`src/rtl/simple_ctrl_pkg.sv`:
```
// Shared state encoding and one-hot phase constants for the SIMPLE datapath sequencer.
package simple_ctrl_pkg;

  typedef enum logic [1:0] {
    ST_IDLE,
    ST_RUN,
    ST_STEP,
    ST_HALTED
  } state_t;

  localparam logic [4:0] PH_NONE = 5'b00000;
  localparam logic [4:0] PH_P1   = 5'b00001;
  localparam logic [4:0] PH_P2   = 5'b00010;
  localparam logic [4:0] PH_P3   = 5'b00100;
  localparam logic [4:0] PH_P4   = 5'b01000;
  localparam logic [4:0] PH_P5   = 5'b10000;

endpackage

```
`src/rtl/phase_ring.sv`:
```
// Five-bit one-hot phase rotator; clear beats load_p1, which beats advance.
module phase_ring
  import simple_ctrl_pkg::*;
(
  input  logic       clock,
  input  logic       reset,
  input  logic       load_p1,
  input  logic       advance,
  input  logic       clear,
  output logic [4:0] phase,
  output logic       at_p5
);

  always_ff @(posedge clock or negedge reset) begin
    if (!reset)
      phase <= PH_NONE;
    else if (clear)
      phase <= PH_NONE;
    else if (load_p1)
      phase <= PH_P1;
    else if (advance)
      phase <= {phase[3:0], phase[4]};
  end

  assign at_p5 = (phase == PH_P5);

endmodule

```
`src/rtl/phase_controller.sv`:
```
// Run/step/halt sequencer with register-file write arbitration.
// Define INSTR_COUNT_EN to build the retired-instruction counter; otherwise instr_count is 0.
module phase_controller
  import simple_ctrl_pkg::*;
#(
  parameter int DATA_W  = 16,
  parameter int RADDR_W = 3,
  parameter int CNT_W   = 16
) (
  input  logic               clock,
  input  logic               reset,
  input  logic               run,
  input  logic               step,
  input  logic               haltin,
  input  logic               wb_req,
  input  logic [RADDR_W-1:0] wb_target,
  input  logic [DATA_W-1:0]  wb_data,
  input  logic               dbg_req,
  input  logic [RADDR_W-1:0] dbg_target,
  input  logic [DATA_W-1:0]  dbg_data,
  output logic [4:0]         phase,
  output logic               running,
  output logic               halted,
  output logic               dbg_ack,
  output logic               rf_we,
  output logic [RADDR_W-1:0] rf_waddr,
  output logic [DATA_W-1:0]  rf_wdata,
  output logic [CNT_W-1:0]   instr_count
);

  state_t state, state_nx;
  logic   halt_pending;
  logic   running_nx, halted_nx;
  logic   at_p5, active, retire, halt_now, accept_start;
  logic   ring_clear, wb_go, dbg_go;

  assign active       = (state == ST_RUN) || (state == ST_STEP);
  assign retire       = active && at_p5;
  assign halt_now     = halt_pending || haltin;
  assign accept_start = (state == ST_IDLE) && (run || step);
  assign ring_clear   = retire && (halt_now || (state == ST_STEP));

  phase_ring u_ring (
    .clock   (clock),
    .reset   (reset),
    .load_p1 (accept_start),
    .advance (active),
    .clear   (ring_clear),
    .phase   (phase),
    .at_p5   (at_p5)
  );

  always_ff @(posedge clock or negedge reset) begin
    if (!reset) begin
      state   <= ST_IDLE;
      running <= 1'b0;
      halted  <= 1'b0;
    end else begin
      state   <= state_nx;
      running <= running_nx;
      halted  <= halted_nx;
    end
  end

  always_comb begin
    state_nx = state;
    unique case (state)
      ST_IDLE: begin
        if (run)
          state_nx = ST_RUN;
        else if (step)
          state_nx = ST_STEP;
      end
      ST_RUN, ST_STEP: begin
        if (retire) begin
          if (halt_now)
            state_nx = ST_HALTED;
          else if (state == ST_STEP)
            state_nx = ST_IDLE;
        end
      end
      default: state_nx = state;
    endcase
  end

  // running/halted are decoded from the next state so they are flops aligned with phase.
  always_comb begin
    running_nx = (state_nx == ST_RUN) || (state_nx == ST_STEP);
    halted_nx  = (state_nx == ST_HALTED);
  end

  always_ff @(posedge clock or negedge reset) begin
    if (!reset)
      halt_pending <= 1'b0;
    else if (retire)
      halt_pending <= 1'b0;
    else if (active && haltin)
      halt_pending <= 1'b1;
  end

  // Writeback only occurs while executing and debug only while stopped, so they never collide.
  assign wb_go  = retire && wb_req;
  assign dbg_go = ((state == ST_IDLE) || (state == ST_HALTED)) && dbg_req && !dbg_ack
                  && !accept_start;

  always_ff @(posedge clock or negedge reset) begin
    if (!reset) begin
      rf_we    <= 1'b0;
      dbg_ack  <= 1'b0;
      rf_waddr <= '0;
      rf_wdata <= '0;
    end else begin
      rf_we   <= wb_go || dbg_go;
      dbg_ack <= dbg_go;
      if (wb_go) begin
        rf_waddr <= wb_target;
        rf_wdata <= wb_data;
      end else if (dbg_go) begin
        rf_waddr <= dbg_target;
        rf_wdata <= dbg_data;
      end
    end
  end

`ifdef INSTR_COUNT_EN
  always_ff @(posedge clock or negedge reset) begin
    if (!reset)
      instr_count <= '0;
    else if (retire)
      instr_count <= instr_count + CNT_W'(1);
  end
`else
  assign instr_count = '0;
`endif

endmodule

```
`config.mk`:
```
export PLATFORM = asap7
export DESIGN_NAME = phase_controller
export DESIGN_NICKNAME = d
export VERILOG_FILES = /design/src/rtl/simple_ctrl_pkg.sv /design/src/rtl/phase_ring.sv /design/src/rtl/phase_controller.sv
export SDC_FILE = /design/constraint.sdc
export NUM_CORES = 1
export LEC_CHECK = 0
export BUFFER_PORTS_ARGS = -buffer_cell BUFx2_ASAP7_75t_R
export CORE_MARGIN = 2
export CORE_UTILIZATION = 45
export CORNER = WC
export CTS_CLUSTER_SIZE = 10
export DETAILED_ROUTE_END_ITERATION = 16
export GPL_TIMING_DRIVEN = 0
export PLACE_DENSITY = 0.78
export SKIP_LAST_GASP = 1
export SYNTH_ARGS = -nofsm -noshare
export SYNTH_HDL_FRONTEND = slang
export SYNTH_SLANG_ARGS = --single-unit
```
`constraint.sdc`:
```
# times in ps, capacitances in fF
create_clock -name clock -period 550 [get_ports clock]
set_clock_uncertainty 20 [all_clocks]
set_input_delay 110 -clock clock [delete_from_list [all_inputs] [get_ports clock]]
set_output_delay 110 -clock clock [all_outputs]
set_load 0.5 [all_outputs]
```
==> key figures, run 1 <==
Placement
  • # port buffers: 72
  • # placed instances: 343
  • Hpwl dp: 522.7 um
  • RePlAce Congestion: around 0.54

Cells and area
  • Area delta synth->final: 37.87%
  • Share of cells above drive strength 1: 0.4714
  • Final Non-Filler Cells: approximately 350
  • # diodes: 0
  • Most frequent cells in the layout: BUFx2 (95), INVx1 (35), DFFASRHQNx1 (31), TIEHIx1 (31), TIELOx1 (16)
  • Commonest non-fill, non-tap cell in the layout: BUFx2
  • Fill cell count: 325
  • Final nets: ~340

Clock tree
  • Clk buf depth: 2
  • Resized Gates After CTS: 0
  • Root Buffer: BUFx2
  • Post-CTS Setup Inserts: 0
  • CTS sink cnt: 31
  • Reg clk slew, reported paths: roughly 45 ps
  • CTS Buf Count: 5
  • Cts hold-fix bufs: 0
  • Clock latency on the worst-skew pair: ~74 ps
  • CTS H-tree depth: 2
  • CTS tree: done

Yosys
  • Adder-cell share of the synthesized area: 0
  • Mapped Area: 25.30 um^2
  • Top-area cell type share of the netlist area: 0.4646
  • Post-synthesis sequential area ratio: 0.4646
  • Ys Warns: 1
  • Compound-cell area share of the yosys netlist: 0.2196
  • Yosys reg bits: 31
  • Ranking of synthesized cells by area: DFFASRHQNx1 (46%), INVx1 (6.1%), AO221x1 (5.8%), BUFx2 (4.9%), AO221x2 (4.4%)
  • Largest area contributor in the netlist: DFFASRHQNx1
  • Syn_area_per_cell: approximately 0.15 um^2
  • Simple-Gate Fraction of Synth Area: 0.1637
  • Largest family of logic cells by synthesized area: compound AO/OA/AOI/OAI gates
  • Mapped Cells: 172
  • Fraction of synthesized cell area in xor and xnor cells: 0.01383
  • Unique masters post-synth: 31

Setup path
  • Critical Path RT: just under 600 ps
  • Arrival time at the worst endpoint: 487 ps
  • Crit start category: flop
  • Crit path kind: flop to flop
  • R2R Setup Slk: around 89 ps
  • Max stage delay on crit path: between 100 and 150 ps
  • Worst Path Max Fanout: 10
  • Critical Path Sink Type: flop
  • Reg2reg path depth: 6
  • Worst-path cell chain: BUFx6f, XOR2x1, AND5x2, BUFx12f, AO21x1, OA22x2
  • Reg2Reg Launch Point: state[0]$_DFF_PN0_
  • CP Buf/Inv Count: 2
  • CP delay by family, top: flip-flops
  • Worst reg2reg path endpoint: rf_wdata[3]$_DFFE_PN0P_
  • Slowest library cell on the worst path: DFFASRHQNx1

Route
  • Routed WL: approximately 630 um
  • DRT antenna net count: 0
  • Routed vias/inst: approximately 5.7
  • DRC Markers: 0
  • Length of the first detailed-routing pass in iterations: 3
  • Initial DRC count: 90
  • DR WL/cell: 1.795 um
  • Vias: around 2000

Floorplanning
  • Core Box Area: about 54 um^2
  • IO Count: 89
  • Die area: between 100 and 150 um^2
  • FP Rows: 27
  • Die W: approximately 11 um
  • Starting density of the core: 0.4690
  • DIE HEIGHT: 11.50 um

Hold path
  • Hold Path Stages: 2
  • HP Start: wb_data[4]
  • Hold EP: rf_wdata[4]$_DFFE_PN0P_
  • Hold Crit Class: input port to flop

STA
  • Fmax achieved: 2171 MHz
  • Slew HR: 0.3501
  • Worst hold margin: 43.65 ps
  • Post-route clock period utilization: 0.8376
  • Least-Margin Pin Slew: slightly above 200 ps
  • Final min period: ~460 ps
  • Final setup fails: 0
  • Setup TNS: 0 ps
  • Fin. max-slew vios: 0
  • Final Hold Vio Count: 0
  • RSZ-0062 raised after global routing: false

Power
  • Static leakage: slightly below 400 nW
  • Maximum vdd drop: between 0.7 and 0.8 mV
  • Total power: roughly 0.00011 W
  • PwrDens: about 3000 nW/um^2

Global route
  • First-pass GRT wire length: slightly below 1000 um
  • Congestion Overflow GR: 0
  • GRT Total Usage: 0.05797
  • Largest net degree at the start of global routing: 32
  • Vias in the first global route: 1981

Run status
  • Status: finished clean

Flow run
  • Max-cap viol count: 0
worst max-delay path by stage:
stage / startpoint / end / slack [ps] / cells past startpoint
5_1_grt: state[0]$_DFF_PN0_ / rf_wdata[3]$_DFFE_PN0P_ / 71 / 6
4_1_cts: state[0]$_DFF_PN0_ / rf_wdata[3]$_DFFE_PN0P_ / 88 / 6
2_1_floorplan: state[0]$_DFF_PN0_ / rf_waddr[0]$_DFFE_PN0P_ / 128 / 6
3_3_place_gp: state[0]$_DFF_PN0_ / rf_wdata[1]$_DFFE_PN0P_ / 98 / 6
3_5_place_dp: state[0]$_DFF_PN0_ / rf_wdata[0]$_DFFE_PN0P_ / 96 / 6
6_report: state[0]$_DFF_PN0_ / rf_wdata[3]$_DFFE_PN0P_ / 89 / 6
per-stage QoR:
stage / util / instance area, um^2 / setup slack [ps]
after floorplan: - / 27.26 / 127.5
after global placement: 0.6321 / 34.09 / 98.39
after detailed placement: 0.6321 / 34.09 / 96.07
after CTS: 0.6467 / 34.88 / 88.05
after global routing: 0.6467 / 34.88 / 71.37
final: 0.6467 / 34.88 / 89.32
power breakdown:
part	internal, W	switching (W)
Combinational	0.0000135	0.0000109
Clock	0.0000181	0.0000168
Sequential	0.0000446	0.00000136
Total	0.0000763	0.0000291
cells by family (layout without fill, tap and decap cells):
group                     after synthesis  after routing
DFF                                    31             31
buffers and inverters                  56            136
and+or+nand+nor                        38             38
other                                   2             47
AOI/OAI and AO/OA                      43             43
xor gates and xnor gates                2              2
final cells by class:
cell class                 instances  area, um^2  share of cell area
buffer                            21       1.881             0.05393
clock buffer                       8      0.7873             0.02258
inverter                          35       1.531             0.04390
multi-input combinational         83       10.05              0.2880
sequential                        31       11.75              0.3370
tap                               54       1.575             0.04515
tie                               47       2.056             0.05895
timing repair buffer              72       5.249              0.1505
synthesized netlist by cell type:
| cell type | count |
|---|---|
| BUFx2 | 17 |
| AND4x1 | 1 |
| OA211x2 | 2 |
| OA21x2 | 8 |
| TIELOx1 | 1 |
| NAND3x1 | 2 |
| OR3x1 | 2 |
| AND5x2 | 1 |
| AO22x1 | 4 |
| NOR2x1 | 4 |
| XNOR2x1 | 1 |
| BUFx12f | 1 |
| NAND2x1 | 3 |
| AND3x1 | 5 |
| AOI22x1 | 1 |
| DFFASRHQNx1 | 31 |
| OA22x2 | 3 |
| AO221x1 | 10 |
| BUFx3 | 1 |
| AO221x2 | 7 |
| AO21x1 | 4 |
| AND2x4 | 7 |
| XOR2x1 | 1 |
| TIEHIx1 | 1 |
| AND2x2 | 11 |
| OR4x1 | 1 |
| BUFx6f | 2 |
| OR5x1 | 1 |
| AOI21x1 | 3 |
| INVx1 | 35 |
| AO32x1 | 1 |
registers in the layout, indices dropped and copies added, names as in the netlist:
name / count
dbg_ack: 1
halt_pending: 1
halted: 1
rf_waddr: 3
rf_wdata: 16
rf_we: 1
running: 1
state: 2
u_ring.phase: 5
layer usage:
metal	GRT usage	routed length, um	vias to the layer above
M1	-	-	762
M2	0.1132	222	1060
M3	0.1066	274	137
M4	0.03117	67	54
M5	0.03629	65	0
M6	0	0	0
M7	0	0	-
No activity file was read; power rests on OpenSTA's default activity.
==> run 2: changes to the inputs <==
- ABC_AREA: unset -> 1
- PLACE_DENSITY: 0.78 -> 0.79
- clock period: 550 -> 400 ps (I/O delays scaled with it)
==> run 2 against run 1 <==
  * The flow now finishes with violations (negative setup slack)
  * Non-clock buffer count rose by 14
  * Hold slack got worse by 34 ps
  * Count of clock-buffer cells in the layout did not move
  * Via count rose by 2.7%
  * Final area rose by 15%
  * Sequential cell count did not move
  * Critical path depth rose by 2
  * Register-to-register slack got worse by 99 ps
  * Sequential share of layout area fell by 4.5 points
  * First-iteration DRC count fell by 37%
  * Area after synthesis rose by 14%
  * Wire length fell by 1.4%
  * Critical endpoint is now rf_waddr[0]$_DFFE_PN0P_
==> key figures, run 2 <==
Global route
  • Largest net degree at the start of global routing: 32 (unchanged)
  • GRT Total Usage: 0.05302 (was 0.05797)
  • Congestion Overflow GR: 0 (unchanged)
  • First-pass GRT wire length: 991 um (was 994 um)
  • Vias in the first global route: 1964 (was 1981)

Hold path
  • Hold Crit Class: input port to flop (unchanged)
  • Hold Path Stages: 3 (was 2)
  • HP Start: wb_data[15] (was wb_data[4])
  • Hold EP: rf_wdata[15]$_DFFE_PN0P_ (was rf_wdata[4]$_DFFE_PN0P_)

Clock tree
  • CTS Buf Count: 5 (unchanged)
  • CTS tree: done (unchanged)
  • CTS sink cnt: 31 (unchanged)
  • Clock latency on the worst-skew pair: 74 ps (about the same)
  • Reg clk slew, reported paths: 45 ps (about the same)
  • Root Buffer: BUFx2 (unchanged)
  • Cts hold-fix bufs: 0 (unchanged)
  • CTS H-tree depth: 2 (unchanged)
  • Clk buf depth: 2 (unchanged)

Cells and area
  • Largest registers: rf_wdata x16, u_ring.phase x5, rf_waddr x3 (unchanged)
  • Share of cells above drive strength 1: 0.4016 (was 0.4714)
  • Final Non-Filler Cells: 429 (was 351)
  • Area delta synth->final: 39.50% (was 37.87%)
  • Commonest non-fill, non-tap cell in the layout: BUFx2 (unchanged)
  • Most frequent cells in the layout: BUFx2 (104), INVx1 (64), NAND2x1 (38), DFFASRHQNx1 (31), TIEHIx1 (31) (was BUFx2 (95), INVx1 (35), DFFASRHQNx1 (31), TIEHIx1 (31), TIELOx1 (16))
  • Largest register FFs: 16 (unchanged)
  • # diodes: 0 (unchanged)
  • Largest register by flop count: rf_wdata (unchanged)
  • Final nets: 415 (was 341)

Placement
  • Hpwl dp: 521.3 um (was 522.7 um)
  • # port buffers: 72 (unchanged)
  • RePlAce Congestion: 0.5305 (was 0.5429)
  • # placed instances: 406 (was 343)

Yosys
  • Yosys reg bits: 31 (unchanged)
  • Ranking of synthesized cells by area: DFFASRHQNx1 (41%), NAND2x1 (12%), INVx1 (9.8%), NAND2x2 (9.1%), OAI21x1 (6.9%) (was DFFASRHQNx1 (46%), INVx1 (6.1%), AO221x1 (5.8%), BUFx2 (4.9%), AO221x2 (4.4%))
  • Syn_area_per_cell: 0.1250 um^2 (was 0.1471 um^2)
  • Post-synth ARST share: 1.000 (unchanged)
  • Mapped Cells: 231 (was 172)
  • Post-synthesis sequential area ratio: 0.4071 (was 0.4646)
  • Unique masters post-synth: 25 (was 31)
  • Commonest cells in the netlist: INVx1 (65), NAND2x1 (39), DFFASRHQNx1 (31) (was INVx1 (35), DFFASRHQNx1 (31), BUFx2 (17))
  • Prevailing post-synth register cell: DFFASRHQNx1 (unchanged)
  • Top-area cell type share of the netlist area: 0.4071 (was 0.4646)
  • Top-count cell post-synth: INVx1 (unchanged)
  • Largest area contributor in the netlist: DFFASRHQNx1 (unchanged)
  • Ys Warns: 1 (unchanged)
  • Mapped Area: 28.87 um^2 (was 25.30 um^2)

STA
  • Final Hold Vio Count: 0 (unchanged)
  • Setup TNS: -101.9 ps (was 0 ps)
  • Least-Margin Pin Slew: 218.2 ps (was 208.0 ps)
  • Fin. max-slew vios: 0 (unchanged)
  • Post-route clock period utilization: 1.024 (was 0.8376)
  • Final setup fails: 20 (was 0)
  • Fmax achieved: 2442 MHz (was 2171 MHz)
  • Final WS setup: -9.465 ps (was 89.32 ps)
  • RSZ-0062 raised after global routing: true (was false)
  • Slew HR: 0.3182 (was 0.3501)
  • Final min period: 409.5 ps (was 460.7 ps)

Power
  • PwrDens: 9579 nW/um^2 (was 3033 nW/um^2)
  • Internal: 0.0002371 W (was 0.00007628 W)
  • Logic pwr share: 0.553 (was 0.234)
  • Clock share of power: 0.125 (was 0.330)
  • Static leakage: 424.1 nW (was 397.6 nW)
  • Psw: 0.0001482 W (was 0.00002910 W)
  • Maximum vdd drop: 2.345 mV (was 0.7895 mV)
  • Total power: 0.0003858 W (was 0.0001058 W)
  • Reg power frac: 0.322 (was 0.436)
  • Switch share: 0.3842 (was 0.2751)

Setup path
  • CP most frequent cell: NAND2x2
  • Critical Path Sink Type: flop (unchanged)
  • Worst reg2reg path endpoint: rf_waddr[0]$_DFFE_PN0P_ (was rf_wdata[3]$_DFFE_PN0P_)
  • R2R Setup Slk: -9 ps (was 89 ps)
  • Reg2reg path depth: 8 (was 6)
  • Max stage delay on crit path: 120 ps (was 108 ps)
  • CP Buf/Inv Count: 3 (was 2)
  • Slowest library cell on the worst path: DFFASRHQNx1 (unchanged)
  • Critical Path RT: 426 ps (was 577 ps)
  • Reg2Reg Launch Point: state[0]$_DFF_PN0_ (unchanged)
  • Arrival time at the worst endpoint: 435 ps (was 487 ps)
  • Worst Path Max Fanout: 5 (was 10)
  • Worst-path cell chain: XNOR2x1, INVx3, NOR3x2, INVx4, AND2x6, BUFx12f, NAND2x2, NAND2x2 (was BUFx6f, XOR2x1, AND5x2, BUFx12f, AO21x1, OA22x2)
  • CP delay by family, top: flip-flops (unchanged)
  • Crit start category: flop (unchanged)
  • Crit path kind: flop to flop (unchanged)

Flow run
  • Max-cap viol count: 0 (unchanged)

Floorplanning
  • Core Box Area: 62.15 um^2 (was 53.93 um^2)
  • Die W: 12.01 um (was 11.50 um)
  • FP Rows: 29 (was 27)
  • DIE HEIGHT: 12.01 um (was 11.50 um)
  • IO Count: 89 (unchanged)
  • Starting density of the core: 0.4645 (was 0.4690)
  • Die area: 144.2 um^2 (was 132.2 um^2)

Route
  • Routed WL: 621 um (was 630 um)
  • Routed vias/inst: 4.821 (was 5.735)
  • DRT antenna net count: 0 (unchanged)
  • Length of the first detailed-routing pass in iterations: 2 (was 3)
  • DR WL/cell: 1.448 um (was 1.795 um)
  • Vias: 2068 (was 2013)
  • Initial DRC count: 57 (was 90)
  • DRC Markers: 0 (unchanged)

Run status
  • Failing checks: negative setup slack
  • Status: finished, violations left (was finished clean)
==> run 2: cell count changes after synthesis, sizes merged, moves of 3 or more <==
| cell | before | now |
|---|---|---|
| NAND2 | 3 | 57 |
| INV | 35 | 68 |
| AO221 | 17 | 0 |
| OAI21 | 0 | 17 |
| AND2 | 18 | 5 |
| AND3 | 5 | 0 |
| OA21 | 8 | 3 |
| AOI21 | 3 | 7 |
| NOR2 | 4 | 8 |
| OA22 | 3 | 0 |
==> run 2: tightest hold or removal path, cell delays in order <==
cell and delay (ps):
BUFx2 24, NOR2x1 16, AOI21x1 12
==> run 2: power by group through the flow <==
stage	registers, W	logic [W]	clock network [W]
after global placement	0.000126	0.000195	0
after floorplan	0.000125	0.000144	0
after global routing	0.000126	0.000228	0.0000519
after CTS	0.000125	0.000216	0.0000494
after detailed placement	0.000127	0.000197	0
final	0.000124	0.000213	0.0000482
==> run 2: worst max-delay path by stage <==
stage / start / endpoint / slack, ps / cells after the start
after detailed placement: state[0]$_DFF_PN0_ / rf_wdata[12]$_DFFE_PN0P_ / -84 / 8
final: state[0]$_DFF_PN0_ / rf_waddr[0]$_DFFE_PN0P_ / -9 / 8
after global placement: state[1]$_DFF_PN0_ / rf_wdata[12]$_DFFE_PN0P_ / -80 / 8
after global routing: state[0]$_DFF_PN0_ / rf_waddr[0]$_DFFE_PN0P_ / -21 / 8
after floorplan: state[1]$_DFF_PN0_ / rf_waddr[0]$_DFFE_PN0P_ / -46 / 8
after CTS: state[0]$_DFF_PN0_ / rf_waddr[0]$_DFFE_PN0P_ / -19 / 7
==> run 2: routing by layer <==
metal / vias to the layer above / wire, um / global-route usage
M3: 121 / 282 / 0.1011
M2: 1026 / 210 / 0.09643
M1: 872 / - / -
M7: - / 0 / 0
M5: 0 / 53 / 0.02688
M6: 0 / 0 / 0
M4: 49 / 75 / 0.03751
==> run 2: cell families after synthesis <==
kind of cell           after synthesis  share of synthesized area
buffers and inverters               88                     0.1636
AO/OA/AOI/OAI                       33                     0.1318
flip-flops                          31                     0.4071
XOR/XNOR                             2                    0.01162
other                                2                   0.003030
AND/OR/NAND/NOR                     75                     0.2828
==> run 2: through the flow <==
stage	hold WS, ps	worst slack (ps)	cell area, um^2	utilization
floorplan	31.75	-45.55	30.92	-
global placement	67.47	-80.39	37.86	0.6092
detailed placement	69.45	-83.72	37.86	0.6092
CTS	6.721	-19.07	40.10	0.6451
global route	2.400	-20.77	40.27	0.6479
finish	9.961	-9.465	40.27	0.6479
==> run 2: final cells by class <==
class / count / area (um^2)
Clock buffer: 8 / 0.7873
Fill cell: 376 / 21.88
Multi-Input combinational cell: 110 / 12.45
Buffer: 20 / 1.750
Timing Repair Buffer: 87 / 6.707
Tap cell: 58 / 1.691
Tie cell: 47 / 2.056
Sequential cell: 31 / 11.75
Inverter: 68 / 3.076
==> run 2: what timing repair did <==
action                     in CTS  in global routing
cloned                          1                  0
gates resized for setup         7                  2
pin swaps                       7                  4
setup endpoints to repair      21                 22
setup buffers                  12                  2
==> run 3: changes to the inputs <==
- ABC_AREA: 1 -> 0
- CORE_UTILIZATION: 45 -> 44
==> run 3 against run 2 <==
  * Final area shrank 9.9%
  * Global-route usage grew 0.56 points
  * Hold slack gained 3.7 ps
  * Sequential share of layout area grew 3.2 points
  * Core utilization grew 1.5 points
  * Critical path depth shrank 2
  * The run still ends with negative setup slack unresolved
  * Critical endpoint is now rf_wdata[2]$_DFFE_PN0P_
==> key figures, run 3 (synthesized netlist as in run 1, its figures left out) <==
Route
  • DRC Markers: 0 (unchanged)
  • Routed vias/inst: 5.789 (was 4.821)
  • Length of the first detailed-routing pass in iterations: 4 (was 2)
  • M2 WL: 215 um (was 210 um)
  • Vias: 2113 (was 2068)
  • Routed WL: 663 um (was 621 um)
  • M3 Routed Length: 301 um (was 282 um)
  • DRT antenna net count: 0 (unchanged)
  • DR WL/cell: 1.816 um (was 1.448 um)
  • Initial DRC count: 61 (was 57)
  • M4 wire length: 82 um (was 75 um)

STA
  • Final setup fails: 5 (was 20)
  • Fmax achieved: 2483 MHz (was 2442 MHz)
  • Final WS setup: -2.754 ps (was -9.465 ps)
  • Post-route clock period utilization: 1.007 (was 1.024)
  • Slew HR: 0.3472 (was 0.3182)
  • Final min period: 402.8 ps (was 409.5 ps)
  • RSZ-0062 raised after global routing: true (unchanged)
  • Setup TNS: -8.644 ps (was -101.9 ps)
  • Least-Margin Pin Slew: 208.9 ps (was 218.2 ps)
  • Final Hold Vio Count: 0 (unchanged)
  • Fin. max-slew vios: 0 (unchanged)

Placement
  • Hpwl dp: 530.3 um (was 521.3 um)
  • RePlAce Congestion: 0.5539 (was 0.5305)
  • # port buffers: 72 (unchanged)
  • Dpl cell area: 34.15 um^2 (was 37.86 um^2)

Cells and area
  • Largest registers: rf_wdata x16, u_ring.phase x5, rf_waddr x3 (unchanged)
  • Reg area: 11.75 um^2 (unchanged)
  • # diodes: 0 (unchanged)
  • Largest register by flop count: rf_wdata (unchanged)
  • Area delta synth->final: 43.46% (was 39.50%)
  • Fin area: 36.29 um^2 (was 40.27 um^2)
  • Share of cells above drive strength 1: 0.4984 (was 0.4016)
  • Multi-input gate area: 10.10 um^2 (was 12.45 um^2)
  • Commonest non-fill, non-tap cell in the layout: BUFx2 (unchanged)
  • Most frequent cells in the layout: BUFx2 (104), INVx1 (35), DFFASRHQNx1 (31), TIEHIx1 (31), TIELOx1 (16) (was BUFx2 (104), INVx1 (64), NAND2x1 (38), DFFASRHQNx1 (31), TIEHIx1 (31))
  • Final nets: 356 (was 415)
  • Fill cell count: 310 (was 376)
  • Largest register FFs: 16 (unchanged)

Setup path
  • Crit path kind: flop to flop (unchanged)
  • Reg2reg path depth: 6 (was 8)
  • End of the critical path: rf_wdata[2]$_DFFE_PN0P_ (was rf_waddr[0]$_DFFE_PN0P_)
  • Critical Path RT: 449 ps (was 426 ps)
  • Max stage delay on crit path: 106 ps (was 120 ps)
  • Slowest library cell on the worst path: DFFASRHQNx1 (unchanged)
  • Arrival time at the worst endpoint: 451 ps (was 435 ps)
  • R2R Setup Slk: -3 ps (was -9 ps)
  • Worst Path Max Fanout: 5 (unchanged)
  • Crit start category: flop (unchanged)
  • Critical Path Sink Type: flop (unchanged)
  • Worst reg2reg path endpoint: rf_wdata[2]$_DFFE_PN0P_ (was rf_waddr[0]$_DFFE_PN0P_)
  • Worst-path cell chain: BUFx3, XNOR2x1, OR5x1, OA21x2, BUFx6f, AO221x2 (was XNOR2x1, INVx3, NOR3x2, INVx4, AND2x6, BUFx12f, NAND2x2, NAND2x2)
  • Reg2Reg Launch Point: state[1]$_DFF_PN0_ (was state[0]$_DFF_PN0_)
  • Crit path launch: state[1]$_DFF_PN0_ (was state[0]$_DFF_PN0_)

Power
  • Reg power frac: 0.433 (was 0.322)
  • Total power: 0.0001463 W (was 0.0003858 W)
  • PwrDens: 4031 nW/um^2 (was 9579 nW/um^2)
  • Static leakage: 438.7 nW (was 424.1 nW)
  • Logic pwr share: 0.242 (was 0.553)
  • Clock share of power: 0.325 (was 0.125)
  • Switch share: 0.2742 (was 0.3842)
  • Psw: 0.00004011 W (was 0.0001482 W)
  • Internal: 0.0001057 W (was 0.0002371 W)
  • Maximum vdd drop: 1.575 mV (was 2.345 mV)

Run status
  • Failing checks: negative setup slack (unchanged)
  • Status: finished, violations left (unchanged)

Global route
  • Vias in the first global route: 1986 (was 1964)
  • GRT Total Usage: 0.05860 (was 0.05302)
  • First-pass GRT wire length: 1015 um (was 991 um)
  • Largest net degree at the start of global routing: 32 (unchanged)
  • Congestion Overflow GR: 0 (unchanged)

Clock tree
  • CTS H-tree depth: 2 (unchanged)
  • Cts hold-fix bufs: 0 (unchanged)
  • CTS Buf Count: 5 (unchanged)
  • CTS sink cnt: 31 (unchanged)
  • Clk buf depth: 2 (unchanged)
  • Clock latency on the worst-skew pair: 74 ps (about the same)
  • Root Buffer: BUFx2 (unchanged)
  • Reg clk slew, reported paths: 45 ps (about the same)
  • CTS tree: done (unchanged)

Floorplanning
  • Die area: 134.1 um^2 (was 144.2 um^2)
  • Core Box Area: 54.72 um^2 (was 62.15 um^2)
  • DIE HEIGHT: 11.58 um (was 12.01 um)
  • Die W: 11.58 um (was 12.01 um)
  • Starting density of the core: 0.4623 (was 0.4645)
  • FP Rows: 27 (was 29)
  • IO Count: 89 (unchanged)

Flow run
  • Max-cap viol count: 0 (unchanged)

Hold path
  • Hold Crit Class: input port to asynchronous set/reset pin (was input port to flop)
[run 3: power groups by stage]
stage / logic (W) / registers (W) / clock network [W]
after floorplan: 0.0000177 / 0.0000648 / 0
after global placement: 0.0000339 / 0.0000649 / 0
after detailed placement: 0.0000343 / 0.0000651 / 0
after CTS: 0.0000352 / 0.0000634 / 0.0000482
after global routing: 0.0000380 / 0.0000637 / 0.0000503
final: 0.0000354 / 0.0000634 / 0.0000475
[run 3: final cells by class]
class	instances	share of cell area
sequential	31	0.3238
multi-input combinational	83	0.2784
timing repair buffer	87	0.1816
tie	47	0.05665
buffer	21	0.05344
tap	54	0.04339
inverter	35	0.04219
clock buffer	7	0.02049
[run 3: how the worst min path moves through the flow]
stage                              from                       end  slack (ps)  cells past startpoint
4_1_cts                      wb_data[4]   rf_wdata[4]$_DFFE_PN0P_          12                      2
3_5_place_dp   halt_pending$_DFFE_PN0P_  halt_pending$_DFFE_PN0P_          82                      2
3_3_place_gp   halt_pending$_DFFE_PN0P_  halt_pending$_DFFE_PN0P_          84                      2
2_1_floorplan                     reset         dbg_ack$_DFF_PN0_          32                      0
5_1_grt                      wb_data[4]   rf_wdata[4]$_DFFE_PN0P_           9                      2
6_report                          reset   rf_wdata[1]$_DFFE_PN0P_          14                      1
[run 3: worst max-delay path: cells and delay by family (launching register included)]
family / cells / cell delay [ps]
simple gates: 1 / 73
xor+xnor: 1 / 32
compound gates: 2 / 93
buf+inv: 2 / 73
flops: 1 / 106
[run 3: through the flow]
step / utilization / worst slack (ps) / cells / hold slack, ps
global route: 0.6632 / -13.53 / 365 / 9.205
global placement: 0.6240 / -49.44 / 343 / 83.86
CTS: 0.6579 / -1.413 / 362 / 11.77
floorplan: - / -18.42 / 217 / 31.75
detailed placement: 0.6240 / -50.88 / 343 / 81.76
finish: 0.6632 / -2.754 / 365 / 13.68
[run 3: timing repair]
item                       in CTS  in global routing
setup buffers                  12                  2
resized for setup               1                  3
pin swaps                       4                  0
setup endpoints to repair      20                 16
gates cloned                    0                  1
[run 3: metal layers]
layer  track usage  share of wire
M2          0.1121           0.32
M3          0.1115           0.45
M4         0.03188           0.12
M5         0.03366          0.097
M6               0              0
M7               0              0
